### src/rtl/multicycle_ctrl_pkg.sv
`default_nettype none
// ============================================================================
//  Module   : multicycle_ctrl_pkg
//  Purpose  : Shared encodings for the multicycle controller: FSM states,
//             instruction opcodes, ALU functions, PC mux selects and the
//             datapath mux codes driven by the controller.
//  Ports    : none (package)
//  Revision : 1.0 - initial release
// ============================================================================
package multicycle_ctrl_pkg;

  // FSM state encodings; also visible on the debug "state" port.
  typedef enum logic [3:0] {
    S_RESET     = 4'd0,
    S_IF        = 4'd1,
    S_ID        = 4'd3,
    S_LR_ADDR   = 4'd4,
    S_SR_ADDR   = 4'd5,
    S_EXEC      = 4'd6,
    S_BRANCH    = 4'd7,
    S_MOVE      = 4'd8,
    S_ADDI      = 4'd9,
    S_JUMP      = 4'd10,
    S_MEM_READ  = 4'd11,
    S_MEM_WB    = 4'd12,
    S_MEM_STORE = 4'd13,
    S_ALU_WB    = 4'd14,
    S_ERROR     = 4'd15
  } state_e;

  // Instruction opcodes (instruction MSBs). 4'hD..4'hF are undefined.
  localparam logic [3:0] INSTR_NOP  = 4'h0;
  localparam logic [3:0] INSTR_ADD  = 4'h1;
  localparam logic [3:0] INSTR_SUB  = 4'h2;
  localparam logic [3:0] INSTR_AND  = 4'h3;
  localparam logic [3:0] INSTR_OR   = 4'h4;
  localparam logic [3:0] INSTR_LR   = 4'h5;
  localparam logic [3:0] INSTR_SR   = 4'h6;
  localparam logic [3:0] INSTR_BNEQ = 4'h7;
  localparam logic [3:0] INSTR_BEQ  = 4'h8;
  localparam logic [3:0] INSTR_MOV  = 4'h9;
  localparam logic [3:0] INSTR_LI   = 4'hA;
  localparam logic [3:0] INSTR_ADDI = 4'hB;
  localparam logic [3:0] INSTR_JMP  = 4'hC;

  // ALU functions.
  localparam logic [2:0] ALU_OP_ADD    = 3'd0;
  localparam logic [2:0] ALU_OP_SUB    = 3'd1;
  localparam logic [2:0] ALU_OP_AND    = 3'd2;
  localparam logic [2:0] ALU_OP_OR     = 3'd3;
  localparam logic [2:0] ALU_OP_PASS_A = 3'd4;

  // PC mux selects.
  localparam logic [1:0] PC_SELECT_RESET   = 2'd0;
  localparam logic [1:0] PC_SELECT_ALU     = 2'd1;
  localparam logic [1:0] PC_SELECT_ALU_BUF = 2'd2;

  // ALU operand selects.
  localparam logic       ALU_SRC_A_PC        = 1'b0;
  localparam logic       ALU_SRC_A_REG       = 1'b1;
  localparam logic [1:0] ALU_SRC_B_REG       = 2'd0;
  localparam logic [1:0] ALU_SRC_B_TWO       = 2'd1;
  localparam logic [1:0] ALU_SRC_B_IMM_BYTES = 2'd2;
  localparam logic [1:0] ALU_SRC_B_IMM_WORD  = 2'd3;

  // Register file write-back source.
  localparam logic MEM_TO_REG_ALU_OUT = 1'b0;
  localparam logic MEM_TO_REG_MEMORY  = 1'b1;

  // States that wait on mem_ready and are guarded by the wait timer.
  function automatic logic is_wait_state(input state_e s);
    return (s == S_IF) || (s == S_MEM_READ) || (s == S_MEM_STORE);
  endfunction

endpackage : multicycle_ctrl_pkg
`default_nettype wire

### src/rtl/multicycle_ctrl_mem_wait_timer.sv
`default_nettype none
// ============================================================================
//  Module   : mem_wait_timer
//  Purpose  : Counts consecutive cycles spent waiting on memory and flags a
//             timeout on the last allowed wait cycle.
//  Ports    : clk, reset    - clock, synchronous active-high reset
//             count_en_i    - high on each cycle spent waiting (mem_ready low)
//             timeout_o     - this wait cycle is the last one allowed
//  Revision : 1.0 - initial release
// ============================================================================
module mem_wait_timer #(
  parameter int MEM_TIMEOUT = 15
) (
  input  logic clk,
  input  logic reset,
  input  logic count_en_i,
  output logic timeout_o
);

  localparam logic [7:0] LAST_COUNT = 8'(MEM_TIMEOUT - 1);

  logic [7:0] count_q;
  logic [7:0] count_d;

  // Any non-waiting cycle (entering a wait state, or mem_ready seen) clears
  // the count, so each wait episode starts from zero.
  always_comb begin
    count_d = 8'd0;
    if (count_en_i) count_d = count_q + 8'd1;
  end

  always_ff @(posedge clk) begin
    if (reset) count_q <= 8'd0;
    else       count_q <= count_d;
  end

  // Gated by count_en_i so a completing access (mem_ready high) never times out.
  assign timeout_o = count_en_i && (count_q == LAST_COUNT);

endmodule : mem_wait_timer
`default_nettype wire

### src/rtl/multicycle_ctrl.sv
`default_nettype none
// ============================================================================
//  Module   : multicycle_ctrl
//  Purpose  : Multicycle CPU control FSM: fetch, decode, execute, memory and
//             write-back sequencing with a memory-wait timeout to ERROR.
//  Ports    : clk, reset        - clock, synchronous active-high reset
//             instruction       - instruction register (opcode in MSBs)
//             zero, mem_ready   - ALU zero flag, memory completion
//             *_enable, mem_*   - datapath strobes and selects
//             alu_src_a/b, alu_op, pc_source - datapath mux/function codes
//             error             - sticky fault flag
//             state             - current state encoding (debug)
//  Revision : 1.0 - initial release
// ============================================================================
module multicycle_ctrl
  import multicycle_ctrl_pkg::*;
#(
  parameter int INSTRUCTION_WIDTH = 16,
  parameter int WIDTH_OPCODE      = 4,
  parameter int ALU_OP_NUM_BITS   = 3,
  parameter int MEM_TIMEOUT       = 15
) (
  input  logic                         clk,
  input  logic                         reset,
  input  logic [INSTRUCTION_WIDTH-1:0] instruction,
  input  logic                         zero,
  input  logic                         mem_ready,
  output logic                         ireg_write_enable,
  output logic                         regfile_write_enable,
  output logic                         pc_write_enable,
  output logic                         mem_read,
  output logic                         mem_select,
  output logic                         mem_to_reg,
  output logic                         alu_src_a,
  output logic [1:0]                   alu_src_b,
  output logic [ALU_OP_NUM_BITS-1:0]   alu_op,
  output logic [1:0]                   pc_source,
  output logic                         error,
  output logic [3:0]                   state
);

  state_e                  state_q, state_d;
  logic [WIDTH_OPCODE-1:0] op_q, op_d;
  logic [WIDTH_OPCODE-1:0] opcode_w;
  logic [3:0]              op_cur_w;
  logic [3:0]              op_held_w;
  logic [2:0]              alu_op_w;
  logic                    wait_en_w;
  logic                    timeout_w;
  logic                    unused_instr_bits;

  assign opcode_w          = instruction[INSTRUCTION_WIDTH-1 -: WIDTH_OPCODE];
  assign op_cur_w          = 4'(opcode_w);
  assign op_held_w         = 4'(op_q);
  assign unused_instr_bits = ^instruction[INSTRUCTION_WIDTH-WIDTH_OPCODE-1:0];

  // Only wait states see mem_ready; elsewhere it has no effect.
  assign wait_en_w = is_wait_state(state_q) && !mem_ready;

  mem_wait_timer #(
    .MEM_TIMEOUT (MEM_TIMEOUT)
  ) u_mem_wait_timer (
    .clk        (clk),
    .reset      (reset),
    .count_en_i (wait_en_w),
    .timeout_o  (timeout_w)
  );

  // Opcode is captured in decode so later states ignore instruction changes.
  assign op_d = (state_q == S_ID) ? opcode_w : op_q;

  always_ff @(posedge clk) begin
    if (reset) begin
      state_q <= S_RESET;
      op_q    <= '0;
    end else begin
      state_q <= state_d;
      op_q    <= op_d;
    end
  end

  always_comb begin
    state_d              = state_q;
    ireg_write_enable    = 1'b0;
    regfile_write_enable = 1'b0;
    pc_write_enable      = 1'b0;
    mem_read             = 1'b0;
    mem_select           = 1'b0;
    mem_to_reg           = MEM_TO_REG_ALU_OUT;
    alu_src_a            = ALU_SRC_A_PC;
    alu_src_b            = ALU_SRC_B_REG;
    alu_op_w             = ALU_OP_ADD;
    pc_source            = PC_SELECT_RESET;
    error                = 1'b0;

    case (state_q)
      S_RESET: begin
        pc_write_enable = 1'b1;
        mem_read        = 1'b1;
        state_d         = S_IF;
      end
      S_IF: begin
        mem_read  = 1'b1;
        alu_src_b = ALU_SRC_B_TWO;
        pc_source = PC_SELECT_ALU;
        if (mem_ready) begin
          pc_write_enable   = 1'b1;
          ireg_write_enable = 1'b1;
          state_d           = S_ID;
        end else if (timeout_w) begin
          state_d = S_ERROR;
        end
      end
      S_ID: begin
        // PC + imm word is computed here and held in the ALU buffer as the
        // branch/jump target.
        alu_src_a = ALU_SRC_A_PC;
        alu_src_b = ALU_SRC_B_IMM_WORD;
        case (op_cur_w)
          INSTR_NOP:                            state_d = S_IF;
          INSTR_ADD, INSTR_SUB,
          INSTR_AND, INSTR_OR:                  state_d = S_EXEC;
          INSTR_LR:                             state_d = S_LR_ADDR;
          INSTR_SR:                             state_d = S_SR_ADDR;
          INSTR_BNEQ, INSTR_BEQ:                state_d = S_BRANCH;
          INSTR_MOV:                            state_d = S_MOVE;
          INSTR_LI, INSTR_ADDI:                 state_d = S_ADDI;
          INSTR_JMP:                            state_d = S_JUMP;
          default:                              state_d = S_ERROR;
        endcase
      end
      S_EXEC: begin
        alu_src_a = ALU_SRC_A_REG;
        alu_src_b = ALU_SRC_B_REG;
        case (op_held_w)
          INSTR_SUB: alu_op_w = ALU_OP_SUB;
          INSTR_AND: alu_op_w = ALU_OP_AND;
          INSTR_OR:  alu_op_w = ALU_OP_OR;
          default:   alu_op_w = ALU_OP_ADD;
        endcase
        state_d = S_ALU_WB;
      end
      S_ADDI: begin
        alu_src_a = ALU_SRC_A_REG;
        alu_src_b = ALU_SRC_B_IMM_BYTES;
        state_d   = S_ALU_WB;
      end
      S_MOVE: begin
        alu_src_a = ALU_SRC_A_REG;
        alu_src_b = ALU_SRC_B_REG;
        alu_op_w  = ALU_OP_PASS_A;
        state_d   = S_ALU_WB;
      end
      S_ALU_WB: begin
        regfile_write_enable = 1'b1;
        mem_to_reg           = MEM_TO_REG_ALU_OUT;
        state_d              = S_IF;
      end
      S_LR_ADDR, S_SR_ADDR: begin
        alu_src_a = ALU_SRC_A_REG;
        alu_src_b = ALU_SRC_B_IMM_BYTES;
        state_d   = (state_q == S_LR_ADDR) ? S_MEM_READ : S_MEM_STORE;
      end
      S_MEM_READ: begin
        mem_read   = 1'b1;
        mem_select = 1'b1;
        if (mem_ready)      state_d = S_MEM_WB;
        else if (timeout_w) state_d = S_ERROR;
      end
      S_MEM_WB: begin
        mem_select           = 1'b1;
        regfile_write_enable = 1'b1;
        mem_to_reg           = MEM_TO_REG_MEMORY;
        state_d              = S_IF;
      end
      S_MEM_STORE: begin
        mem_select = 1'b1;
        if (mem_ready)      state_d = S_IF;
        else if (timeout_w) state_d = S_ERROR;
      end
      S_BRANCH: begin
        alu_src_a = ALU_SRC_A_REG;
        alu_src_b = ALU_SRC_B_REG;
        alu_op_w  = ALU_OP_SUB;
        if (((op_held_w == INSTR_BNEQ) && !zero) ||
            ((op_held_w == INSTR_BEQ)  &&  zero)) begin
          pc_source       = PC_SELECT_ALU_BUF;
          pc_write_enable = 1'b1;
        end
        state_d = S_IF;
      end
      S_JUMP: begin
        pc_source       = PC_SELECT_ALU_BUF;
        pc_write_enable = 1'b1;
        state_d         = S_IF;
      end
      S_ERROR: begin
        error   = 1'b1;
        state_d = S_ERROR;
      end
      default: begin
        state_d = S_ERROR;
      end
    endcase
  end

  assign alu_op = ALU_OP_NUM_BITS'(alu_op_w);
  assign state  = state_q;

endmodule : multicycle_ctrl
`default_nettype wire

### config.mk
export PLATFORM = ihp-sg13g2
export DESIGN_NAME = multicycle_ctrl
export DESIGN_NICKNAME = d
export VERILOG_FILES = /design/src/rtl/multicycle_ctrl_pkg.sv /design/src/rtl/multicycle_ctrl_mem_wait_timer.sv /design/src/rtl/multicycle_ctrl.sv
export SDC_FILE = /design/constraint.sdc
export NUM_CORES = 1
export LEC_CHECK = 0
export ABC_AREA = 1
export CORE_UTILIZATION = 45
export CTS_CLUSTER_DIAMETER = 40
export DETAILED_ROUTE_END_ITERATION = 10
export DONT_BUFFER_PORTS = 1
export SLEW_MARGIN = 10
export SYNTH_ARGS = -nofsm -noshare
export SYNTH_HDL_FRONTEND = slang
export SYNTH_SLANG_ARGS = --single-unit
export TNS_END_PERCENT = 20
### constraint.sdc
create_clock -name clk -period 1.42 [get_ports clk]
set_input_delay 0.071 -clock clk [delete_from_list [all_inputs] [get_ports clk]]
set_output_delay 0.071 -clock clk [all_outputs]
set_load 0.005 [all_outputs]
## Yosys cells after proc, flatten, opt, wreduce, memory -nomap -nowiden

Memory sizes are Yosys's and may differ from the RTL's.
Index checks and enable logic that the tools add are counted.

- Memories kept: 1
- Logic and storage cells: 67
- RAM bits: 0
- Bits in latches: 0
- Memory bits (read-only): 64
- Output and inout port bits: 19
- Register bits after elaboration: 16
- Input bits: 20

Memory list:

| memory | words | width | rd ports | clocked after memory_dff | write ports | line | text |
|---|---|---|---|---|---|---|---|
| (name not given) | 16 | 4 | 1 | 0 | 0 | multicycle_ctrl.sv:119 | `case (op_cur_w)` |

- Multiplexer cells: 21
- Eq/ne operators: 20
- $mul: 0
- Reduce and logical (&&, ||, !) cells: 20
- Bitwise gates (word level): 1
- Divide/modulo/power cells: 0
- $add $sub $neg: 1
- Shift-type cells: 0
- Order comparisons: 0

Operators with widths:

| kind | count |
|---|---|
| $eq 4x4->1 const B | 9 |
| $pmux 4 s7 | 1 |
| $eq 4x3->1 const B | 6 |
| $pmux 2 s3 | 3 |
| $mux 4 | 4 |
| $eq 4x2->1 const B | 3 |
| $reduce_or 3->1 | 4 |
| $mux 1 | 9 |
| $pmux 3 s3 | 1 |
| $add 8x1->8 const B | 1 |
| $eq 8x4->1 const B | 1 |
| $reduce_or 2->1 | 4 |
| $reduce_or 6->1 | 1 |
| $reduce_or 5->1 | 1 |
| $eq 4x1->1 const B | 1 |
| $logic_and 1x1->1 | 4 |
| $logic_not 4->1 | 1 |
| $logic_or 1x1->1 | 3 |
| $mux 3 | 1 |
| $pmux 1 s3 | 1 |
| $logic_not 1->1 | 2 |
| $mux 2 | 1 |
| $not 1->1 | 1 |

## Logic depth before layout (Yosys ltp)

Gate-level depths: netlist of run 1.

- Word-level depth: 8
- Depth in mapped cells: 9
- Depth with buffers taken out: 9

## Modules after synthesis

From an unflattened synthesis of run 1, not the netlist that was laid out.

- Cell total of the unflattened synthesis: 199
- Area total of the unflattened synthesis: 2306.1 um2

By module, submodules not included:

| module | cells an instance | sequential area each (um2) | area each (um2) | times used |
|---|---|---|---|---|
| multicycle_ctrl | 155 | 391.9 | 1609.4 | 1 |
| mem_wait_timer | 44 | 391.9 | 696.7 | 1 |

## Worst setup path after synthesis of run 1

Ideal clock, no wire load.

- Path type: register to register
- Start: register state_q[1] (netlist: state[1])
- End: register state_q[2] (netlist: state[2])
- Arrival: 0.877 ns
- Setup slack: 0.421 ns
- Clock period less this slack: 0.999 ns
- Buffers on the path: 0
- Setup time: 0.122 ns
- Cell stages (with the launch flop): 9
- Required time: 1.298 ns
- Path through: dfrbpq_1 > nand2_1 > inv_2 > nand2_2 > nand3_1 > nand3_1 > a21oi_1 > nor2_1 > a21oi_1

- Word-level cells in the longest chain between the ends: 8
- Elaborated cells between the ends (all ways): 27
- Those cells by class: eq/ne: 13; mux: 6; reduce/logical: 8

Ends and longest elaborated chain:

| what | line | text |
|---|---|---|
| from (decl) | multicycle_ctrl.sv:42 | `state_e state_q, state_d;` |
| from (signal assigned) | multicycle_ctrl.sv:77 | `state_q <= state_d;` |
| $eq 4x1->1 or $eq 4x4->1 (tied branches) | multicycle_ctrl_pkg.sv:72, multicycle_ctrl.sv:96 |  |
| $logic_or 1x1->1 (2 in a row) | multicycle_ctrl_pkg.sv:72 | `return (s == S_IF) \|\| (s == S_MEM_READ) \|\| (s == S_MEM_STORE);` |
| $logic_and 1x1->1 | multicycle_ctrl.sv:58 | `assign wait_en_w = is_wait_state(state_q) && !mem_ready;` |
| $logic_and 1x1->1 | multicycle_ctrl_mem_wait_timer.sv:38 | `assign timeout_o = count_en_i && (count_q == LAST_COUNT);` |
| $mux 4 | -- |  |
| $mux 4 (on tied branches) | -- |  |
| $pmux 4 s7 (*) | multicycle_ctrl.sv:96 | `case (state_q)` |

Mark *: on every way between the ends. The rest lies on a longest branch, timed or not.
A chain may end at the register's enable or synchronous reset.

## Final worst setup path of run 1

Ends and elaborated chain as after synthesis.

==> reports/qor.yml, run 1 <==
run_status:
  outcome: "complete, no violations"
final_layout:
  diodes: 0
  nets: 228
  final_cell_mix: "nor2_1 (31), nand2_1 (30), inv_1 (30)"
  nFillCells: 286
  area_delta_synth_final_pct: 9.200
  drive_above_1_share_pct: 7.767
  fin_cells: 206
  final_common_cell: "nor2_1"
worst_setup_path:
  cp.arrival_ns: 1.30
  critPathRequiredTime_ns: 1.48
  crit_slowest_cell: "dfrbpq_1"
  critPathKind: "reg -> reg"
  critPathCaptureType: "register"
  critPathMaxFanout: 7
  max_stage_delay_ns: 0.29
  crit_chain: "nand2_1 > inv_2 > nand2_2 > nand3_1 > nand3_1 > a21oi_1 > nor2_1 > a21oi_1"
  start_kind: "register"
hold_path:
  hp-class: "in -> reg"
synth:
  yosys_warnings: 1
  synth_area_leaders: "dfrbpq_1 (37%), nor2_1 (11%), nand2_1 (10%)"
  ys_seq_area_share_pct: 37.15
  syn_area_sq_um: 2110
  ys_types: 23
  synthFlopType: "dfrbpq_1"
  ys_ff_latch: 16
  avgSynthCellArea_sq_um: 11.53
  syn-instance-count: 183
  synth_top_area_share_pct: 37.15
  synth.largest_area_cell: "dfrbpq_1"
timing:
  max_slew.worst_pin.slew_ns: 0.1979
  tns_ns: 0
  fmax_mhz: 806.0
  finalSetupViolCount: 0
  fin_crit_ns: 1.241
  clock_skew_ns: 0.001825
  finalHoldViolations: 0
  rsz0062_at_grt: "no"
  period_share_pct: 87.38
  relSlewSlack_pct: 92.11
  drv_fanout: 0
  layout_setup_ws_ns: 0.1793
  drv_slew: 0
placement:
  place_inst: 199
  pre_cts_ws_ns: 0.2025
  io_buffers: 0
  dp_hpwl_um: 3278
  gp_congestion: 0.4355
power:
  leakage_uw: 0.1319
  p_total_uw: 1526
  pwr_density_cell_nw_per_um2: 662.2
  ir_drop_mv: 3.963
route:
  routed_wl_um: 4028
  ant_nets: 0
  avgRoutedWirePerCell_um: 19.55
  drc: 0
  first_pass_iters: 4
  vias_per_cell: 5.597
  drt-initial-drc-count: 71
  num_vias: 1153
cts:
  cts_tree: "built"
  cts_made_buffers: 5
  cts.sinks: 16
  cts_setup_buffers: 0
  htree_levels: 2
  clk_latency_ns: 0.18
  cts_root_buffer: "buf_2"
  cts_buffer_depth: 2
  hold_buffers: 2
  post_cts_resized: 0
  clkSlewWorstSetupHoldPaths_ns: 0.05
grt:
  grt_max_degree: 9
  first_global_vias: 1146
  overflow: 0
  grt_use_total_pct: 5.634
  grt_pass1_wl_um: 6588
  grt_antenna_before_repair: 0
die:
  ios: 39
  start_util_pct: 48.18
  nWellTaps: 0
  dieArea_sq_um: 10710
  core.rowCount: 17
  die_w_um: 103.5
  core_region_area_sq_um: 4380
  die_h_um: 103.5
run:
  max_cap_viol_count: 0
Yosys cell counts (3+ instances only):
cell type	count
nor3_1	10
dfrbpq_1	16
nor2b_1	3
inv_1	30
a21oi_1	14
nand2b_1	4
nor2_2	3
nand4_1	3
nand2_2	3
nor2_1	31
nand3_1	14
o21ai_1	9
inv_2	3
nand2_1	30
metrics by stage:
stage                     cell area [sq um]  util (%)  hold WS (ns)
final                                  2304     52.61       0.03608
after global routing                   2304     52.61       0.01392
after CTS                              2304     52.61       0.02731
after detailed placement               2226     50.83        0.1302
after global placement                 2226     50.83        0.1288
after floorplan                        2219         -        0.1237
worst paths after layout:
| kind | start | end | slack (ns) | cells past startpoint |
|---|---|---|---|---|
| worst max-delay path | state[1] | state[2] | 0.18 | 8 |
| worst min-delay path | instruction[12] | op_held_w[0] | 0.04 | 2 |
| worst max register to register | state[1] | state[2] | 0.18 | 8 |
| worst min register to register | u_mem_wait_timer.count_q[0] | u_mem_wait_timer.count_q[0] | 0.30 | 1 |
state kept, by name (all words and copies together), names as in the netlist:
| register | cells |
|---|---|
| u_mem_wait_timer.count_q | 8 |
| op_held_w | 4 |
| state | 4 |
critical path, delay by kind of cell (launching register included):
family	cells	cell delay [ns]
buf+inv	1	0.08
compound gates	2	0.20
simple gates	5	0.55
flops	1	0.29
power breakdown:
| part | switching (uW) | internal [uW] | total (uW) |
|---|---|---|---|
| clock network | 96.8 | 69.6 | 166 |
| logic | 375 | 201 | 576 |
| registers | 73.5 | 709 | 783 |
| total | 546 | 980 | 1530 |
layer usage:
metal | part of all wire [%] | wire [um] | up-vias | track usage [%]
Metal5 | 0.15 | 6 | - | 0
Metal1 | - | - | 626 | -
Metal4 | 2.9 | 116 | 2 | 0
Metal3 | 42 | 1678 | 30 | 8.249
Metal2 | 55 | 2226 | 495 | 15.21
area by class of cell:
class                   instances  area [sq um]  share of cell area [%]
multi-input cells             130          1105                   47.95
flip-flops and latches         16         783.8                   34.02
inverters                      35         206.8                   8.976
tie cells                      16         116.1                   5.039
repair buffers                  4         47.17                   2.047
clock buffers                   5         45.36                   1.969
cells by family after synthesis:
kind of cell / share of synthesized area, %
and+or+nand+nor: 39.98
buffers and inverters: 10.15
DFF: 37.15
AOI/OAI and AO/OA: 11.69
other: 0.3439
xor gates and xnor gates: 0.6879
Note: power is estimated with default switching activity, not from simulation.
==> run 2, diff against run 1 <==
SKIP_LAST_GASP = 1   (was default)
TNS_END_PERCENT = 100   (was 20)
clock period = 1.3 ns   (was 1.42 ns; I/O delays follow)
==> reports/qor.yml, run 2 (synthesis gave the netlist of run 1 again) <==
cts:
  clk_latency_ns: 0.19  # about the same
  cts_buffer_depth: 2  # unchanged
  htree_levels: 2  # unchanged
  cts_root_buffer: "buf_2"
  cts.sinks: 16  # unchanged
  cts_made_buffers: 5  # unchanged
  clkSlewWorstSetupHoldPaths_ns: 0.05  # about the same
  cts_tree: "built"
worst_setup_path:
  crit_chain: "inv_4 > nor2_2 > nand2_1 > nand3_1 > nand3_1 > buf_1 > nand3_1 > nand3_1 > a21oi_1"
  startpoint: "state[0]"
  path_delay_family: "simple AND/OR/NAND/NOR gates"
  critPathRequiredTime_ns: 1.37  # -0.11 ns
  rr_worst_depth: 9  # +1
  critPathCaptureType: "register"
  cp.arrival_ns: 1.27  # -0.03 ns
  start_kind: "register"
  r2r_start: "state[0]"
  cp.buffers_inverters: 2  # +1
  crit_slowest_cell: "dfrbpq_2"
  critPathMaxFanout: 6  # -1
  cpMostUsedCell: "nand3_1"
  critPathKind: "reg -> reg"
  r2r-end: "state[2]"
  max_stage_delay_ns: 0.25  # -0.04 ns
  r2r_slack_ns: 0.1  # -0.08 ns
placement:
  dp_hpwl_um: 3422  # +4.4%
  gp_congestion: 0.4355  # unchanged
  io_buffers: 0  # unchanged
  pre_cts_ws_ns: 0.09201  # -0.1105 ns
route:
  route.metal3.wl_um: 1738  # +3.6%
  vias_per_cell: 5.813  # +3.8%
  drt-initial-drc-count: 115  # +62%
  ant_nets: 0  # unchanged
  num_vias: 1209  # +4.9%
  routed.top_layer: "Metal4"
  metal4_length_um: 155  # +34%
  avgRoutedWirePerCell_um: 20.17  # +3.2%
  wl_metal2_um: 2303  # +3.5%
  routed_wl_um: 4196  # +4.2%
  drc: 0  # unchanged
  first_pass_iters: 4  # unchanged
timing:
  drv_fanout: 0  # unchanged
  hold_slack_ns: 0.02102  # -0.01506 ns
  period_share_pct: 92.66  # +5.3 points
  finalHoldViolations: 0  # unchanged
  fin_crit_ns: 1.205  # -0.03614 ns
  clock_skew_ns: 0.006763  # +0.004938 ns
  max_slew.worst_pin.slew_ns: 0.1960  # -0.001890 ns
  layout_setup_ws_ns: 0.09541  # -0.08386 ns
  drv_slew: 0  # unchanged
  finalSetupViolCount: 0  # unchanged
  tns_ns: 0  # unchanged
  relSlewSlack_pct: 92.18  # about the same
  fmax_mhz: 830.2  # +3.0%
final_layout:
  final_cell_mix: "inv_1 (30), nor2_1 (30), nand2_1 (29)"
  nets: 230  # +0.88%
  largest_reg_flops: 8  # unchanged
  diodes: 0  # unchanged
  area_delta_synth_final_pct: 10.58
  drive_above_1_share_pct: 10.58  # +2.8 points
  largest_register: "u_mem_wait_timer.count_q"
power:
  clkPwrFrac_pct: 10.9  # about the same
  p_sw_uw: 625.7  # +15%
  leakage_uw: 0.1337  # +1.4%
  intPower_uw: 1088  # +11%
  power.share.switching_pct: 36.51  # +0.75 points
  ir_drop_mv: 6.680  # +69%
  p_total_uw: 1714  # +12%
  power_frac_comb_pct: 38.4  # +0.6 points
  pwr_density_cell_nw_per_um2: 734.5  # +11%
  p_seq_share_pct: 50.7  # -0.6 points
hold_path:
  hp-class: "in -> reg"
  min_path_cells: 2  # unchanged
  worstHoldEndpoint: "op_held_w[0]"
  holdCritStartpoint: "instruction[12]"
die:
  start_util_pct: 48.18  # unchanged
  core.rowCount: 17  # unchanged
  core_region_area_sq_um: 4380  # unchanged
  die_h_um: 103.5  # unchanged
  nWellTaps: 0  # unchanged
  dieArea_sq_um: 10710  # unchanged
  ios: 39  # unchanged
  die_w_um: 103.5  # unchanged
run:
  max_cap_viol_count: 0  # unchanged
grt:
  grt_antenna_before_repair: 0  # unchanged
  grt_max_degree: 9  # unchanged
  grt_pass1_wl_um: 6760  # +2.6%
  overflow: 0  # unchanged
  grt_use_total_pct: 5.809  # +0.18 points
  first_global_vias: 1163  # +1.5%
run_status:
  outcome: "complete, no violations"
## run 2: final cells by class
cell class / count / area, sq um
Multi-Input combinational cell: 130 / 1112
Clock buffer: 5 / 45.36
Tie cell: 16 / 116.1
Fill cell: 271 / 2047
Sequential cell: 16 / 791.1
Timing Repair Buffer: 6 / 61.69
Inverter: 35 / 206.8
## run 2: worst register-to-register path, delay by kind of cell, from the launching register on
kind                   cells  stage delay, ns
AOI/OAI and AO/OA          1            0.08
DFF                        1            0.25
buffers and inverters      2            0.16
and+or+nand+nor            6            0.60
## run 2: metal layers
layer,track usage [%],vias up
Metal1,-,633
Metal4,0,0
Metal3,8.350,48
Metal5,0,-
Metal2,15.89,528
## run 2: power groups by stage
| stage | logic (uW) | clock network [uW] | registers [uW] |
|---|---|---|---|
| after floorplan | 494 | 0 | 846 |
| after detailed placement | 634 | 0 | 869 |
| after global routing | 752 | 214 | 879 |
| after global placement | 622 | 0 | 866 |
| final | 659 | 187 | 868 |
| after CTS | 641 | 190 | 859 |
## run 2: how the worst max path moves through the flow
stage	to	cells after the start	slack, ns
finish	state[2]	9	0.1
global route	state[2]	9	-0.02
CTS	state[2]	9	0.07
detailed placement	state[2]	9	0.09
global placement	state[2]	9	0.11
floorplan	state[2]	8	0.30
## run 2: what timing repair did
action                                  4_1_cts  5_1_grt
hold buffers                                  2        0
endpoints found under the setup margin        0        5
gates resized for setup                       0        6
setup buffers                                 0        1
hold endpoints to repair                      6        0
## run 2: metrics by stage
step | std cells | instance area [sq um] | utilization [%]
after global placement | 200 | 2234 | 50.99
after detailed placement | 200 | 2234 | 50.99
after floorplan | 198 | 2219 | -
after global routing | 208 | 2333 | 53.27
final | 208 | 2333 | 53.27
after CTS | 207 | 2312 | 52.78
==> run 3, diff against run 2 <==
==> constraint.sdc (replaced) <==
create_clock -name clk -period 1.3 [get_ports clk]
set_input_delay 0.26 -clock clk [delete_from_list [all_inputs] [get_ports clk]]
set_output_delay 0.26 -clock clk [all_outputs]
set_load 0.005 [all_outputs]
==> reports/qor.yml, run 3 (synthesis gave the netlist of run 1 again) <==
final_layout:
  drive_above_1_share_pct: 11.11  # +0.53 points
  largest_register: "u_mem_wait_timer.count_q"
  largest_reg_flops: 8  # unchanged
  final_area_sq_um: 2310  # -1.0%
  diodes: 0  # unchanged
  nets: 229  # -0.43%
  final_cell_mix: "nand2_1 (30), inv_1 (30), nor2_1 (29)"
  area_delta_synth_final_pct: 9.458
die:
  die_h_um: 103.5  # unchanged
  ios: 39  # unchanged
  die_w_um: 103.5  # unchanged
  core_region_area_sq_um: 4380  # unchanged
  dieArea_sq_um: 10710  # unchanged
  core.rowCount: 17  # unchanged
  start_util_pct: 48.18  # unchanged
  nWellTaps: 0  # unchanged
placement:
  dp_hpwl_um: 3295  # -3.7%
  placed_area_sq_um: 2226  # -0.33%
  gp_congestion: 0.4355  # unchanged
  io_buffers: 0  # unchanged
  pre_cts_ws_ns: 0.09210  # +0.00008450 ns
worst_setup_path:
  critPathRequiredTime_ns: 1.04  # -0.33 ns
  cp.arrival_ns: 0.92  # -0.35 ns
  max_stage_delay_ns: 0.25  # about the same
  start_kind: "register"
  critPathMaxFanout: 7  # +1
  critPathCaptureType: "output pin"
  crit_slowest_cell: "dfrbpq_2"
  crit_chain: "inv_2 > nor2_1 > inv_1 > nor2_1 > inv_1 > a21oi_1 > nand2b_1"
  critPathKind: "reg -> out"
run:
  max_cap_viol_count: 0  # unchanged
timing:
  rsz0062_at_grt: "yes"
  fin_crit_ns: 1.179  # -0.02576 ns
  layout_setup_ws_ns: 0.1212  # +0.02576 ns
  max_slew.worst_pin.slew_ns: 0.1754  # -0.02062 ns
  relSlewSlack_pct: 93.00  # +0.82 points
  tns_ns: 0  # unchanged
  clock_skew_ns: 0.003993  # -0.002770 ns
  drv_fanout: 0  # unchanged
  drv_slew: 0  # unchanged
  fmax_mhz: 848.3  # +2.2%
  finalHoldViolations: 0  # unchanged
  period_share_pct: 90.68  # -2.0 points
  finalSetupViolCount: 0  # unchanged
power:
  ir_drop_mv: 5.964  # -11%
  p_total_uw: 1716  # +0.12%
  pwr_density_cell_nw_per_um2: 742.9  # +1.1%
  leakage_uw: 0.1359  # +1.6%
grt:
  grt_pass1_wl_um: 6595  # -2.4%
  grt_antenna_before_repair: 0  # unchanged
  grt_use_total_pct: 5.634  # -0.18 points
  first_global_vias: 1151  # -1.0%
  overflow: 0  # unchanged
  grt_max_degree: 9  # unchanged
cts:
  cts.sinks: 16  # unchanged
  htree_levels: 2  # unchanged
  cts_made_buffers: 5  # unchanged
  cts_tree: "built"
  cts_buffer_depth: 2  # unchanged
  clk_latency_ns: 0.18  # about the same
  cts_root_buffer: "buf_2"
  clkSlewWorstSetupHoldPaths_ns: 0.05  # about the same
hold_path:
  hp-class: "in -> reg"
route:
  routed_wl_um: 4084  # -2.7%
  vias_per_cell: 5.594  # -3.8%
  metal4_length_um: 95  # -39%
  num_vias: 1158  # -4.2%
  drc: 0  # unchanged
  ant_nets: 0  # unchanged
  avgRoutedWirePerCell_um: 19.73  # -2.2%
  first_pass_iters: 4  # unchanged
  route.metal3.wl_um: 1695  # -2.5%
  drt-initial-drc-count: 99  # -14%
  wl_metal2_um: 2293  # -0.43%
run_status:
  outcome: "complete, no violations"
==> run 3: changes by cell type in the layout (fill, tap and decap cells not counted), sizes merged <==
cell,before,now
buf,9,10
dlygate4sd3,2,0
==> run 3: through the flow <==
step | hold WS [ns] | utilization, % | cells
after floorplan | 0.2596 | - | 198
after global placement | 0.2768 | 50.83 | 199
after detailed placement | 0.2807 | 50.83 | 199
after CTS | 0.1188 | 51.95 | 204
after global routing | 0.09320 | 52.73 | 207
final | 0.1230 | 52.73 | 207
==> run 3: path summary, 6_finish.rpt <==
path | from | endpoint | slack (ns) | cells after the start
max | state[1] | alu_op[0] | 0.12 | 7
min reg2reg | op_held_w[2] | op_held_w[2] | 0.31 | 2
min | reset | state[2] | 0.12 | 1
max reg2reg | state[3] | state[2] | 0.13 | 8
==> run 3: repair_timing <==
| item | in CTS | in global routing |
|---|---|---|
| cloned | 0 | 0 |
| hold buffers | 0 | 0 |
| pin swaps | 0 | 1 |
| resized for setup | 1 | 5 |
| setup buffers | 0 | 3 |
| setup endpoints to repair | 1 | 11 |
==> run 3: layout make-up <==
cell class,count,area (sq um)
tie cells,16,116.1
multi-input cells,130,1112
fillers,263,2070
inverters,35,206.8
repair buffers,5,38.10
flip-flops and latches,16,791.1
clock buffers,5,45.36
==> run 3: power breakdown <==
group | total [uW] | internal, uW | switching (uW)
clock network | 187 | 76.2 | 111
registers | 869 | 785 | 83.9
logic | 659 | 237 | 422
==> run 3: metal layers <==
metal / up-vias / part of all wire [%] / GRT usage (%)
Metal5: - / 0 / 0
Metal4: 0 / 2.3 / 0
Metal3: 19 / 42 / 8.519
Metal2: 512 / 56 / 14.85
Metal1: 627 / - / -
==> run 3: worst max-delay path, delay by kind of cell (launching register included) <==
kind | cells | cell delay (ns)
buf+inv | 3 | 0.19
simple gates | 3 | 0.23
compound gates | 1 | 0.07
flops | 1 | 0.25
